==> src/rtl/spi_slave_axis_ingress.sv <==
// SPI slave MOSI receive path: samples MOSI on posedge spi_clk, packs bytes and
// presents them on an 8-bit AXI-Stream master with first-byte (tuser) and MTU-end (tlast) markers.
module spi_slave_axis_ingress #(
   parameter int MSB_FIRST       = 1,
   parameter int MOSI_SIZE       = 1,
   parameter int MTU_SIZE        = 16,
   parameter int USE_CHIP_SELECT = 0
) (
   input  logic                 spi_clk,
   input  logic                 resn,
   input  logic                 spi_csn,
   input  logic [MOSI_SIZE-1:0] spi_mosi,
   output logic [7:0]           m_axis_tdata,
   output logic                 m_axis_tvalid,
   input  logic                 m_axis_tready,
   output logic                 m_axis_tuser,
   output logic                 m_axis_tlast,
   output logic                 overflow
);
   localparam int FW = (MTU_SIZE > 1) ? $clog2(MTU_SIZE) : 1;

   if (MOSI_SIZE != 1 && MOSI_SIZE != 2) begin : g_bad_mosi
      $error("spi_slave_axis_ingress: MOSI_SIZE must be 1 or 2");
   end

   logic [7:0]    r_sh;
   logic [2:0]    r_bit_cnt;
   logic [FW-1:0] r_frame_cnt;
   logic          r_first_pending;
   logic [7:0]    r_tdata;
   logic          r_tvalid;
   logic          r_tuser;
   logic          r_tlast;
   logic          r_overflow;

   logic [7:0]    w_shift;
   logic          w_cs_active;
   logic          w_last_bits;
   logic          w_frame_last;
   logic          w_can_load;

   // Shifted value including the bits sampled on this edge.
   if (MSB_FIRST != 0) begin : g_msb
      assign w_shift = {r_sh[7-MOSI_SIZE:0], spi_mosi};
   end else begin : g_lsb
      assign w_shift = {spi_mosi, r_sh[7:MOSI_SIZE]};
   end

   assign w_cs_active  = (USE_CHIP_SELECT == 0) || !spi_csn;
   assign w_last_bits  = (r_bit_cnt == 3'(8 - MOSI_SIZE));
   assign w_frame_last = (r_frame_cnt == FW'(MTU_SIZE - 1));
   assign w_can_load   = !r_tvalid || m_axis_tready;

   always_ff @(posedge spi_clk) begin
      if (!resn) begin
         r_sh            <= '0;
         r_bit_cnt       <= '0;
         r_frame_cnt     <= '0;
         r_first_pending <= 1'b1;
         r_tdata         <= '0;
         r_tvalid        <= 1'b0;
         r_tuser         <= 1'b0;
         r_tlast         <= 1'b0;
         r_overflow      <= 1'b0;
      end else begin
         if (r_tvalid && m_axis_tready)
            r_tvalid <= 1'b0;

         if (!w_cs_active) begin
            r_sh            <= '0;
            r_bit_cnt       <= '0;
            r_frame_cnt     <= '0;
            r_first_pending <= 1'b1;
         end else begin
            r_sh      <= w_shift;
            r_bit_cnt <= r_bit_cnt + 3'(MOSI_SIZE);
            if (w_last_bits) begin
               // A completing byte overrides the acceptance clear above: no bubble.
               if (w_can_load) begin
                  r_tdata  <= w_shift;
                  r_tvalid <= 1'b1;
                  r_tuser  <= r_first_pending;
                  r_tlast  <= w_frame_last;
               end else begin
                  r_overflow <= 1'b1;
               end
               // Dropped bytes still count so framing stays aligned with the host.
               if (w_frame_last) begin
                  r_frame_cnt     <= '0;
                  r_first_pending <= 1'b1;
               end else begin
                  r_frame_cnt     <= r_frame_cnt + FW'(1);
                  r_first_pending <= 1'b0;
               end
            end
         end
      end
   end

   assign m_axis_tdata  = r_tdata;
   assign m_axis_tvalid = r_tvalid;
   assign m_axis_tuser  = r_tuser;
   assign m_axis_tlast  = r_tlast;
   assign overflow      = r_overflow;
endmodule

==> config.mk <==
export PLATFORM = ihp-sg13g2
export DESIGN_NAME = spi_slave_axis_ingress
export DESIGN_NICKNAME = d
export VERILOG_FILES = /design/src/rtl/spi_slave_axis_ingress.sv
export SDC_FILE = /design/constraint.sdc
export NUM_CORES = 1
export LEC_CHECK = 0
export ABC_AREA = 0
export BUFFER_PORTS_ARGS = -buffer_cell sg13g2_buf_2
export CAP_MARGIN = 0
export CELL_PAD_IN_SITES_DETAIL_PLACEMENT = 0
export CELL_PAD_IN_SITES_GLOBAL_PLACEMENT = 1
export CORE_MARGIN = 18
export CORE_UTILIZATION = 25
export DETAILED_ROUTE_END_ITERATION = 12
export PLACE_DENSITY_LB_ADDON = 0.1
export SYNTH_ARGS = -nofsm -noshare
export SYNTH_HDL_FRONTEND = slang
export SYNTH_SLANG_ARGS = --single-unit
==> constraint.sdc <==
create_clock -name spi_clk -period 0.84 [get_ports spi_clk]
set_input_delay 0.168 -clock spi_clk [delete_from_list [all_inputs] [get_ports spi_clk]]
set_output_delay 0.168 -clock spi_clk [all_outputs]
set_load 0.005 [all_outputs]
==> qor.json, run 1 <==
{
  "global_route": {
    "grt_util_all_layers_pct": 2.879,
    "grt_max_degree": 9,
    "number_of_global_route_vias_before_repair": 840,
    "grt_overflow": 0,
    "antenna_found_initial": 0,
    "global_route_wire_length_before_repair_um": 4845
  },
  "route": {
    "metal3RoutedLength_um": 1345,
    "first_pass_iters": 4,
    "routed.top_layer": "Metal4",
    "postRouteWirelength_um": 2952,
    "routed_via_density": 4.692,
    "postRouteAntennaNets": 0,
    "metal4WireLength_um": 11,
    "vias": 746,
    "first_iter_violations": 16,
    "drc": 0,
    "wl_per_cell_um": 18.57,
    "route.layer.metal2.wl_um": 1595
  },
  "cells_and_area": {
    "fillers": 535,
    "area.growth.synth_to_final_pct": 26.75,
    "proportion_of_layout_cells_with_a_drive_suffix_above_1_pct": 18.87,
    "fin_nets": 165,
    "n_antenna_cell": 0,
    "final_core_util_pct": 33.09
  },
  "cts": {
    "clock_tree.buffer_depth": 2,
    "cts_buffers": 5,
    "cts_tree": "done",
    "cts.clk_slew.worst_paths_ps": 50,
    "cts.sink_count": 27,
    "clk-insertion-delay-late_ps": 190,
    "h-tree-depth": 2,
    "cts.hold.buffers_added": 0,
    "clock_root_buffer": "sg13g2_buf_4"
  },
  "yosys": {
    "number_of_flip_flops_and_latches_in_the_synthesized_netlist": 27,
    "yosys.area.top_type_share_pct": 64.57,
    "synthCells": 96,
    "synth_cell_types": 22,
    "synth_largest_area_cell": "sg13g2_dfrbpq_1",
    "fraction_of_the_yosys_area_taken_by_sequential_cells_pct": 64.57,
    "syn_area_per_cell_um2": 21.34,
    "synth.cell_area_um2": 2048,
    "yosys_warnings": 1,
    "synth_top_cells_by_area": "sg13g2_dfrbpq_1 65%, sg13g2_and2_1 8.0%, sg13g2_mux2_1 6.2%, sg13g2_o21ai_1 4.0%, sg13g2_nand2_1 2.1%"
  },
  "power": {
    "power_leakage_nw": 333.8,
    "p_int_mw": 2.001,
    "proportion_of_power_drawn_by_combinational_gates_pct": 2.9,
    "vdd_ir_drop_max_uv": 4219,
    "power_switching_mw": 0.3214,
    "seqPwrFrac_pct": 75.6,
    "sw_frac_of_total_pct": 13.84,
    "total_power_mw": 2.323,
    "pwr_density_cell_nw_per_um2": 894.6,
    "part_of_the_power_in_the_clock_network_pct": 21.5
  },
  "critical_path": {
    "setup.worst_path.class": "reg2reg",
    "crit_path_cell_trace": "nand3_1, nand2b_2, buf_8, mux2_1",
    "end_kind": "flop",
    "timing.critical_path.arrival_ps": 870,
    "crit_slowest_cell": "sg13g2_dfrbpq_2",
    "setup.worst_path.start_class": "flop",
    "total_buffers_and_inverters_traversed_by_the_critical_path": 1,
    "path_max_fanout": 8,
    "largest_delay_share_family_worst_path": "simple AND/OR/NAND/NOR gates",
    "critPathMaxStageDelay_ps": 200,
    "cp_data_required_time_ps": 920
  },
  "floorplanning": {
    "die_width_um": 126.5,
    "boundaryPins": 17,
    "tap-cell-count": 0,
    "die_height_um": 126.5,
    "initial_standard_cell_utilization_of_the_core_pct": 26.11,
    "fp.dieArea_um2": 16010,
    "fp-row-count": 23,
    "core-area_um2": 7845
  },
  "timing": {
    "worst-slew-pin-transition_ps": 149.3,
    "finalWorstPathRequiredPeriod_ps": 794.8,
    "achievable_frequency_ghz": 1.258,
    "drv_slew": 0,
    "drv_fanout": 0,
    "grt_setup_unrepaired": "true",
    "holdWs_ps": 135.2,
    "setup_violations": 0,
    "final-hold-violation-count": 0,
    "max-slew-margin-rel_pct": 94.05,
    "final.setup_skew_ps": 3.287,
    "finalCritPeriodShare_pct": 94.61
  },
  "placement": {
    "finalWeightedCongestion": 0.4557,
    "placement.io_buffers": 15,
    "place.detailed.hpwl_um": 2197
  },
  "run": {
    "timing.max_cap.violations": 0
  },
  "hold_path": {
    "hp-class": "in2reg"
  },
  "status": {
    "result_of_the_run": "finished clean"
  }
}
per-stage QoR:
stage | std cells | TNS [ps] | cell area, um2 | setup slack, ps
2_1_floorplan | 122 | 0 | 2237 | 79.62
3_3_place_gp | 148 | 0 | 2460 | 46.78
5_1_grt | 159 | -25.45 | 2596 | -12.37
3_5_place_dp | 148 | 0 | 2460 | 35.59
6_report | 159 | 0 | 2596 | 45.25
4_1_cts | 154 | 0 | 2538 | 10.90
layout make-up:
cell class              count  area (um2)  area share (%)
clock buffers               5       72.58           2.795
clock inverters             1       5.443          0.2096
inverters                   2       10.89          0.4193
multi-input cells          62       653.2           25.16
flip-flops and latches     27        1326           51.08
tie cells                  27       196.0           7.547
repair buffers             35       332.0           12.79
power groups by stage:
stage | Clock (mW) | Sequential [mW] | Combinational (mW)
5_1_grt | 0.584 | 1.75 | 0.0791
2_1_floorplan | 0 | 1.78 | 0.0397
4_1_cts | 0.541 | 1.75 | 0.0662
3_5_place_dp | 0 | 1.78 | 0.0659
6_report | 0.500 | 1.76 | 0.0676
3_3_place_gp | 0 | 1.78 | 0.0656
cells by family after synthesis:
logic type	count (synthesis)	share of synthesized area [%]
and+or+nand+nor	38	17.09
DFF	27	64.57
AOI/OAI and AO/OA	13	5.757
muxes	7	6.200
buffers and inverters	6	3.189
xor gates and xnor gates	4	2.834
other	1	0.3543
final timing paths:
kind	from	endpoint	slack, ps	cells past startpoint
hold / removal	spi_mosi	r_sh[0]	140	2
hold reg to reg	r_sh[2]	r_sh[3]	270	1
setup reg to reg	r_bit_cnt[2]	m_axis_tdata[4]	50	4
setup / recovery	r_bit_cnt[2]	m_axis_tdata[4]	50	4
layer usage:
metal | track usage [%] | vias up
Metal5 | 0 | -
Metal4 | 0 | 0
Metal3 | 5.094 | 4
Metal2 | 6.577 | 304
Metal1 | - | 438
what timing repair did:
action                     in CTS  in global routing
resized for setup               0                  5
hold endpoints to repair        0                  0
setup endpoints to repair       0                 11
setup buffers                   0                  5
cells in the mapped netlist:
cell / number
sg13g2_xnor2_1: 2
sg13g2_nand2_1: 6
sg13g2_nand2b_2: 2
sg13g2_buf_2: 1
sg13g2_nor2b_1: 1
sg13g2_nand3b_1: 1
sg13g2_and4_1: 1
sg13g2_buf_4: 1
sg13g2_or3_1: 1
sg13g2_nor2_1: 5
sg13g2_a21oi_1: 4
sg13g2_o21ai_1: 9
sg13g2_and2_1: 18
sg13g2_nand3_1: 2
sg13g2_nand4_1: 1
sg13g2_tiehi: 1
sg13g2_dfrbpq_1: 27
sg13g2_inv_1: 2
sg13g2_buf_1: 1
sg13g2_xor2_1: 2
sg13g2_buf_8: 1
sg13g2_mux2_1: 7
layout by cell type (no fill, tap or decap), drive strengths merged:
| master | count |
|---|---|
| buf | 40 |
| tiehi | 27 |
| dfrbpq | 27 |
| and2 | 18 |
| o21ai | 9 |
| mux2 | 7 |
| nand2 | 6 |
| nor2 | 5 |
| a21oi | 4 |
| inv | 3 |
| nand3 | 2 |
| xnor2 | 2 |
| xor2 | 2 |
| nand2b | 2 |
| and4 | 1 |
| nand3b | 1 |
| or3 | 1 |
| nand4 | 1 |
| nor2b | 1 |
sequential cells by signal (all words and copies together), names as in the netlist:
signal           cells
m_axis_tvalid        1
m_axis_tdata         8
m_axis_tuser         1
r_frame_cnt          4
m_axis_tlast         1
r_sh                 7
r_bit_cnt            3
overflow             1
r_first_pending      1
No activity file was read; power rests on OpenSTA's default activity.
==> run 2, diff against run 1 <==
--- a/config.mk
+++ b/config.mk
@@ -11,7 +11,7 @@
 export CELL_PAD_IN_SITES_DETAIL_PLACEMENT = 0
 export CELL_PAD_IN_SITES_GLOBAL_PLACEMENT = 1
 export CORE_MARGIN = 18
-export CORE_UTILIZATION = 25
+export CORE_UTILIZATION = 46
 export DETAILED_ROUTE_END_ITERATION = 12
 export PLACE_DENSITY_LB_ADDON = 0.1
 export SYNTH_ARGS = -nofsm -noshare
==> constraint.sdc (replaced) <==
create_clock -name spi_clk -period 0.84 [get_ports spi_clk]
set_input_delay 0.168 -clock spi_clk [delete_from_list [all_inputs] [get_ports spi_clk]]
set_output_delay 0.168 -clock spi_clk [all_outputs]
set_load 0.01 [all_outputs]
==> run 2 against run 1 <==
  * Via count is 1.3% higher
  * Highest routed layer unchanged
  * Sequential power hardly changed
  * Worst setup slack worse by 20 ps
  * Cell count is 3.1% lower
  * Global-route usage is 1.3 points higher
  * Clock power is 25% lower
  * Largest cell class unchanged
  * Sequential share of layout area is 1.6 points higher
  * Clock skew is 1.3 ps higher
==> qor.json, run 2 (synthesis gave the netlist of run 1 again) <==
{
  "cells_and_area": {
    "fin_nets": 160,
    "multi_input_area_um2": 653.2,
    "final_cell_area_um2": 2520,
    "n_antenna_cell": 0,
    "layout.cells.most_common_list": "27 x sg13g2_tiehi, 24 x sg13g2_dfrbpq_1, 22 x sg13g2_buf_2",
    "final_core_util_pct": 59.21,
    "area.growth.synth_to_final_pct": 23.03,
    "proportion_of_layout_cells_with_a_drive_suffix_above_1_pct": 18.83,
    "final_cells": 154,
    "largest_register_ff_count": 8,
    "register_cell_area_after_layout_um2": 1328,
    "most_frequent_standard_cell_in_the_layout_excluding_fill_and_tap_cells": "sg13g2_tiehi",
    "fillers": 222
  },
  "power": {
    "pwr_density_cell_nw_per_um2": 867.2,
    "total_power_mw": 2.185,
    "seqPwrFrac_pct": 79.8,
    "sw_frac_of_total_pct": 13.64,
    "power_leakage_nw": 121.3,
    "part_of_the_power_in_the_clock_network_pct": 17.1,
    "proportion_of_power_drawn_by_combinational_gates_pct": 3.0,
    "power_switching_mw": 0.2981,
    "vdd_ir_drop_max_uv": 5312,
    "p_int_mw": 1.887
  },
  "critical_path": {
    "regToRegStartpoint": "r_bit_cnt[1]",
    "timing.rr.end": "m_axis_tdata[4]",
    "setup.worst_path.class": "reg2reg",
    "timing.critical_path.from": "r_bit_cnt[1]",
    "end_kind": "flop",
    "reg2regPathDepth": 4,
    "timing.critical_path.arrival_ps": 910,
    "worst_setup_endpoint": "m_axis_tdata[4]",
    "path_max_fanout": 8,
    "setup.worst_path.start_class": "flop",
    "rrSetupSlack_ps": 30,
    "cp_data_required_time_ps": 930
  },
  "timing": {
    "grt_setup_unrepaired": "true",
    "worst-slew-pin-transition_ps": 146.8,
    "setup_violations": 0,
    "final.setup_skew_ps": 4.557,
    "achievable_frequency_ghz": 1.227,
    "max-slew-margin-rel_pct": 94.15,
    "finalWorstPathRequiredPeriod_ps": 814.8,
    "drv_slew": 0,
    "finalCritPeriodShare_pct": 97.00,
    "holdWs_ps": 110.8,
    "drv_fanout": 0,
    "final-hold-violation-count": 0
  },
  "route": {
    "postRouteAntennaNets": 0,
    "metal3RoutedLength_um": 1242,
    "first_pass_iters": 3,
    "first_iter_violations": 26,
    "metal4WireLength_um": 28,
    "vias": 756,
    "wl_per_cell_um": 18.64,
    "routed_via_density": 4.909,
    "postRouteWirelength_um": 2871,
    "drc": 0,
    "route.layer.metal2.wl_um": 1600
  },
  "cts": {
    "h-tree-depth": 2,
    "cts.sink_count": 27,
    "clock_root_buffer": "sg13g2_buf_2",
    "clock_tree.buffer_depth": 2,
    "cts.clk_slew.worst_paths_ps": 70,
    "clk-insertion-delay-late_ps": 210,
    "cts_buffers": 5,
    "cts.hold.buffers_added": 0,
    "cts_tree": "done"
  },
  "placement": {
    "place.detailed.hpwl_um": 2236,
    "finalWeightedCongestion": 0.4712,
    "dp.cells": 146,
    "placement.io_buffers": 15,
    "detailed_place.area_um2": 2439
  },
  "floorplanning": {
    "core-area_um2": 4257,
    "die_width_um": 102.7,
    "fp.dieArea_um2": 10550,
    "die_height_um": 102.7,
    "tap-cell-count": 0,
    "initial_standard_cell_utilization_of_the_core_pct": 48.12,
    "boundaryPins": 17,
    "fp-row-count": 17
  },
  "global_route": {
    "global_route_wire_length_before_repair_um": 4723,
    "grt_util_all_layers_pct": 4.214,
    "grt_max_degree": 9,
    "antenna_found_initial": 0,
    "grt_overflow": 0,
    "number_of_global_route_vias_before_repair": 781
  },
  "hold_path": {
    "min_delay_path_depth": 2,
    "hp-class": "in2reg"
  },
  "run": {
    "timing.max_cap.violations": 0
  },
  "status": {
    "result_of_the_run": "finished clean"
  }
}
-- run 2: cell count changes in the layout (fill, tap and decap cells not counted) --
cell / previous run / this run
sg13g2_dfrbpq_1: 25 / 24
sg13g2_buf_1: 14 / 11
sg13g2_buf_2: 17 / 22
sg13g2_dfrbpq_2: 2 / 3
sg13g2_buf_4: 7 / 0
-- run 2: power groups by stage --
| stage | logic, mW | clock network [mW] | registers (mW) |
|---|---|---|---|
| floorplan | 0.0397 | 0 | 1.78 |
| global placement | 0.0617 | 0 | 1.78 |
| detailed placement | 0.0632 | 0 | 1.78 |
| CTS | 0.0636 | 0.391 | 1.74 |
| global route | 0.0768 | 0.433 | 1.74 |
| finish | 0.0661 | 0.375 | 1.74 |
-- run 2: final cells by class --
type | instances | area share, %
Clock buffer | 5 | 1.800
Clock inverter | 1 | 0.2160
Inverter | 2 | 0.4320
Multi-Input combinational cell | 62 | 25.92
Sequential cell | 27 | 52.70
Tie cell | 27 | 7.775
Timing Repair Buffer | 30 | 11.16
-- run 2: how the worst min path moves through the flow --
stage | start | to | slack, ps
floorplan | r_sh[0] | r_sh[1] | 250
global route | spi_mosi | r_sh[0] | 90
CTS | spi_mosi | r_sh[0] | 100
detailed placement | r_sh[4] | r_sh[5] | 260
finish | spi_mosi | r_sh[0] | 110
global placement | r_sh[4] | r_sh[5] | 260
-- run 2: what timing repair did --
action | in CTS | in global routing
setup endpoints to repair | 1 | 14
setup buffers | 1 | 1
pin swaps | 0 | 7
endpoints found under the hold margin | 0 | 0
gates resized for setup | 0 | 5
-- run 2: through the flow --
| step | setup WS (ps) | TNS (ps) |
|---|---|---|
| 3_3_place_gp | 44.76 | 0 |
| 2_1_floorplan | 79.62 | 0 |
| 6_report | 25.17 | 0 |
| 3_5_place_dp | 28.58 | 0 |
| 5_1_grt | -40.20 | -194.9 |
| 4_1_cts | 3.330 | 0 |
-- run 2: layer usage --
metal   up-vias  global-route usage, %  share of wire [%]
Metal1      428                      -                  -
Metal2      322                  11.28                 56
Metal3        6                  6.276                 43
Metal4        0                      0               0.98
Metal5        -                      0                  0
-- run 2: critical path, cell delays in order (launching register included) --
cell and delay, ps:
sg13g2_dfrbpq_2 210, sg13g2_nand3_1 110, sg13g2_nand2b_2 140, sg13g2_buf_8 100, sg13g2_mux2_1 140
==> run 3, diff against run 2 <==
--- a/config.mk
+++ b/config.mk
@@ -8,10 +8,11 @@
 export ABC_AREA = 0
 export BUFFER_PORTS_ARGS = -buffer_cell sg13g2_buf_2
 export CAP_MARGIN = 0
-export CELL_PAD_IN_SITES_DETAIL_PLACEMENT = 0
-export CELL_PAD_IN_SITES_GLOBAL_PLACEMENT = 1
+export CELL_PAD_IN_SITES_DETAIL_PLACEMENT = 1
+export CELL_PAD_IN_SITES_GLOBAL_PLACEMENT = 2
+export CORE_ASPECT_RATIO = 0.75
 export CORE_MARGIN = 18
-export CORE_UTILIZATION = 46
+export CORE_UTILIZATION = 39
 export DETAILED_ROUTE_END_ITERATION = 12
 export PLACE_DENSITY_LB_ADDON = 0.1
 export SYNTH_ARGS = -nofsm -noshare
==> run 3 against run 2 <==
  * Count of clock-buffer cells in the layout stayed put
  * Hold slack better by 25 ps
  * Clock power is 30% higher
  * Utilization is 8.2 points lower
  * Wire length is 7.1% higher
  * Cell count is 1.9% higher
  * Sequential power hardly changed
  * Non-clock buffer count is 3 higher
  * Final area is 1.7% higher
  * Fmax is 2.7% lower
  * Power is 5.8% higher
  * Highest routed layer unchanged
==> qor.json, run 3 (synthesis gave the netlist of run 1 again) <==
{
  "floorplanning": {
    "fp-row-count": 16,
    "core-area_um2": 5022,
    "initial_standard_cell_utilization_of_the_core_pct": 40.79,
    "boundaryPins": 17,
    "tap-cell-count": 0,
    "fp.dieArea_um2": 11820,
    "die_height_um": 98.77,
    "die_width_um": 119.7
  },
  "global_route": {
    "grt_max_degree": 9,
    "number_of_global_route_vias_before_repair": 806,
    "grt_overflow": 0,
    "antenna_found_initial": 0,
    "global_route_wire_length_before_repair_um": 4896,
    "grt_util_all_layers_pct": 3.999
  },
  "timing": {
    "holdWs_ps": 135.6,
    "final.setup_skew_ps": 3.950,
    "achievable_frequency_ghz": 1.195,
    "max-slew-margin-rel_pct": 94.00,
    "setup_ws_ps": 2.853,
    "finalCritPeriodShare_pct": 99.66,
    "drv_fanout": 0,
    "setup_violations": 0,
    "finalWorstPathRequiredPeriod_ps": 837.1,
    "grt_setup_unrepaired": "true",
    "totalNegativeSetupSlack_ps": 0,
    "worst-slew-pin-transition_ps": 150.6,
    "final-hold-violation-count": 0,
    "drv_slew": 0
  },
  "cts": {
    "cts_buffers": 5,
    "clock_root_buffer": "sg13g2_buf_4",
    "cts.sink_count": 27,
    "h-tree-depth": 2,
    "cts.hold.buffers_added": 0,
    "cts.clk_slew.worst_paths_ps": 50,
    "clock_tree.buffer_depth": 2,
    "cts_tree": "done",
    "clk-insertion-delay-late_ps": 200
  },
  "critical_path": {
    "reg2regPathDepth": 4,
    "crit_path_cell_trace": "nand3_1, nand2b_2, buf_8, mux2_1",
    "total_buffers_and_inverters_traversed_by_the_critical_path": 1,
    "crit_slowest_cell": "sg13g2_dfrbpq_2",
    "path_max_fanout": 8,
    "regToRegStartpoint": "r_bit_cnt[2]",
    "end_kind": "flop",
    "timing.critical_path.arrival_ps": 910,
    "setup.worst_path.class": "reg2reg",
    "cp_data_required_time_ps": 920,
    "critPathMaxStageDelay_ps": 200,
    "timing.rr.end": "m_axis_tdata[2]",
    "setup.worst_path.start_class": "flop",
    "largest_delay_share_family_worst_path": "simple AND/OR/NAND/NOR gates",
    "rrSetupSlack_ps": 3
  },
  "power": {
    "p_int_mw": 2.000,
    "part_of_the_power_in_the_clock_network_pct": 21.1,
    "sw_frac_of_total_pct": 13.47,
    "power_leakage_nw": 150.6,
    "pwr_density_cell_nw_per_um2": 902.4,
    "vdd_ir_drop_max_uv": 9993,
    "seqPwrFrac_pct": 76.0,
    "power_switching_mw": 0.3115,
    "proportion_of_power_drawn_by_combinational_gates_pct": 3.0,
    "total_power_mw": 2.312
  },
  "status": {
    "result_of_the_run": "finished clean"
  },
  "route": {
    "wl_per_cell_um": 19.59,
    "postRouteAntennaNets": 0,
    "vias": 744,
    "first_iter_violations": 11,
    "first_pass_iters": 4,
    "drc": 0,
    "routed_via_density": 4.739,
    "postRouteWirelength_um": 3075
  },
  "placement": {
    "dp.cells": 147,
    "finalWeightedCongestion": 0.4608,
    "placement.io_buffers": 15,
    "post_place_worst_slack_ps": -0.3494,
    "detailed_place.area_um2": 2448,
    "place.detailed.hpwl_um": 2302
  },
  "cells_and_area": {
    "most_frequent_standard_cell_in_the_layout_excluding_fill_and_tap_cells": "sg13g2_tiehi",
    "fin_nets": 163,
    "final_cell_area_um2": 2562,
    "proportion_of_layout_cells_with_a_drive_suffix_above_1_pct": 19.11,
    "n_antenna_cell": 0,
    "area.growth.synth_to_final_pct": 25.07,
    "layout.cells.most_common_list": "27 x sg13g2_tiehi, 25 x sg13g2_dfrbpq_1, 19 x sg13g2_buf_2",
    "final_core_util_pct": 51.01,
    "largest_register_ff_count": 8,
    "final_cells": 157,
    "fillers": 340
  },
  "run": {
    "timing.max_cap.violations": 0
  },
  "hold_path": {
    "hp-class": "in2reg",
    "worstHoldEndpoint": "r_sh[0]",
    "holdCritStartpoint": "spi_mosi",
    "min_delay_path_depth": 2
  }
}
## run 3: per-layer routing
metal / vias to the layer above / routed length, um / track usage (%)
Metal4: 0 / 15 / 0
Metal5: - / 0 / 0
Metal2: 307 / 1743 / 9.971
Metal1: 435 / - / -
Metal3: 2 / 1316 / 6.478
## run 3: final cells by class
| class | count | area, um2 | area share [%] |
|---|---|---|---|
| Clock buffer | 5 | 72.58 | 2.833 |
| Clock inverter | 1 | 5.443 | 0.2125 |
| Inverter | 2 | 10.89 | 0.4249 |
| Multi-Input combinational cell | 62 | 653.2 | 25.50 |
| Sequential cell | 27 | 1326 | 51.77 |
| Tie cell | 27 | 196.0 | 7.649 |
| Timing Repair Buffer | 33 | 297.6 | 11.61 |
## run 3: timing repair
action	4_1_cts	5_1_grt
pin swaps	1	8
setup endpoints to repair	7	11
gates resized for setup	0	4
setup buffers	1	4
## run 3: worst max-delay path by stage
stage / depth (start not counted) / to / slack, ps / start
detailed placement: 4 / m_axis_tdata[2] / -0.3 / r_bit_cnt[2]
finish: 4 / m_axis_tdata[2] / 3 / r_bit_cnt[2]
floorplan: 3 / m_axis_tlast / 80 / r_bit_cnt[0]
global placement: 4 / m_axis_tdata[2] / 20 / r_bit_cnt[2]
global route: 4 / m_axis_tdata[2] / -50 / r_bit_cnt[0]
CTS: 4 / m_axis_tdata[2] / -9 / r_bit_cnt[1]
## run 3: power groups by stage
stage / clock network (mW) / logic [mW] / registers [mW]
global route: 0.562 / 0.0797 / 1.75
CTS: 0.514 / 0.0671 / 1.75
detailed placement: 0 / 0.0667 / 1.78
global placement: 0 / 0.0636 / 1.78
finish: 0.487 / 0.0682 / 1.76
floorplan: 0 / 0.0397 / 1.78
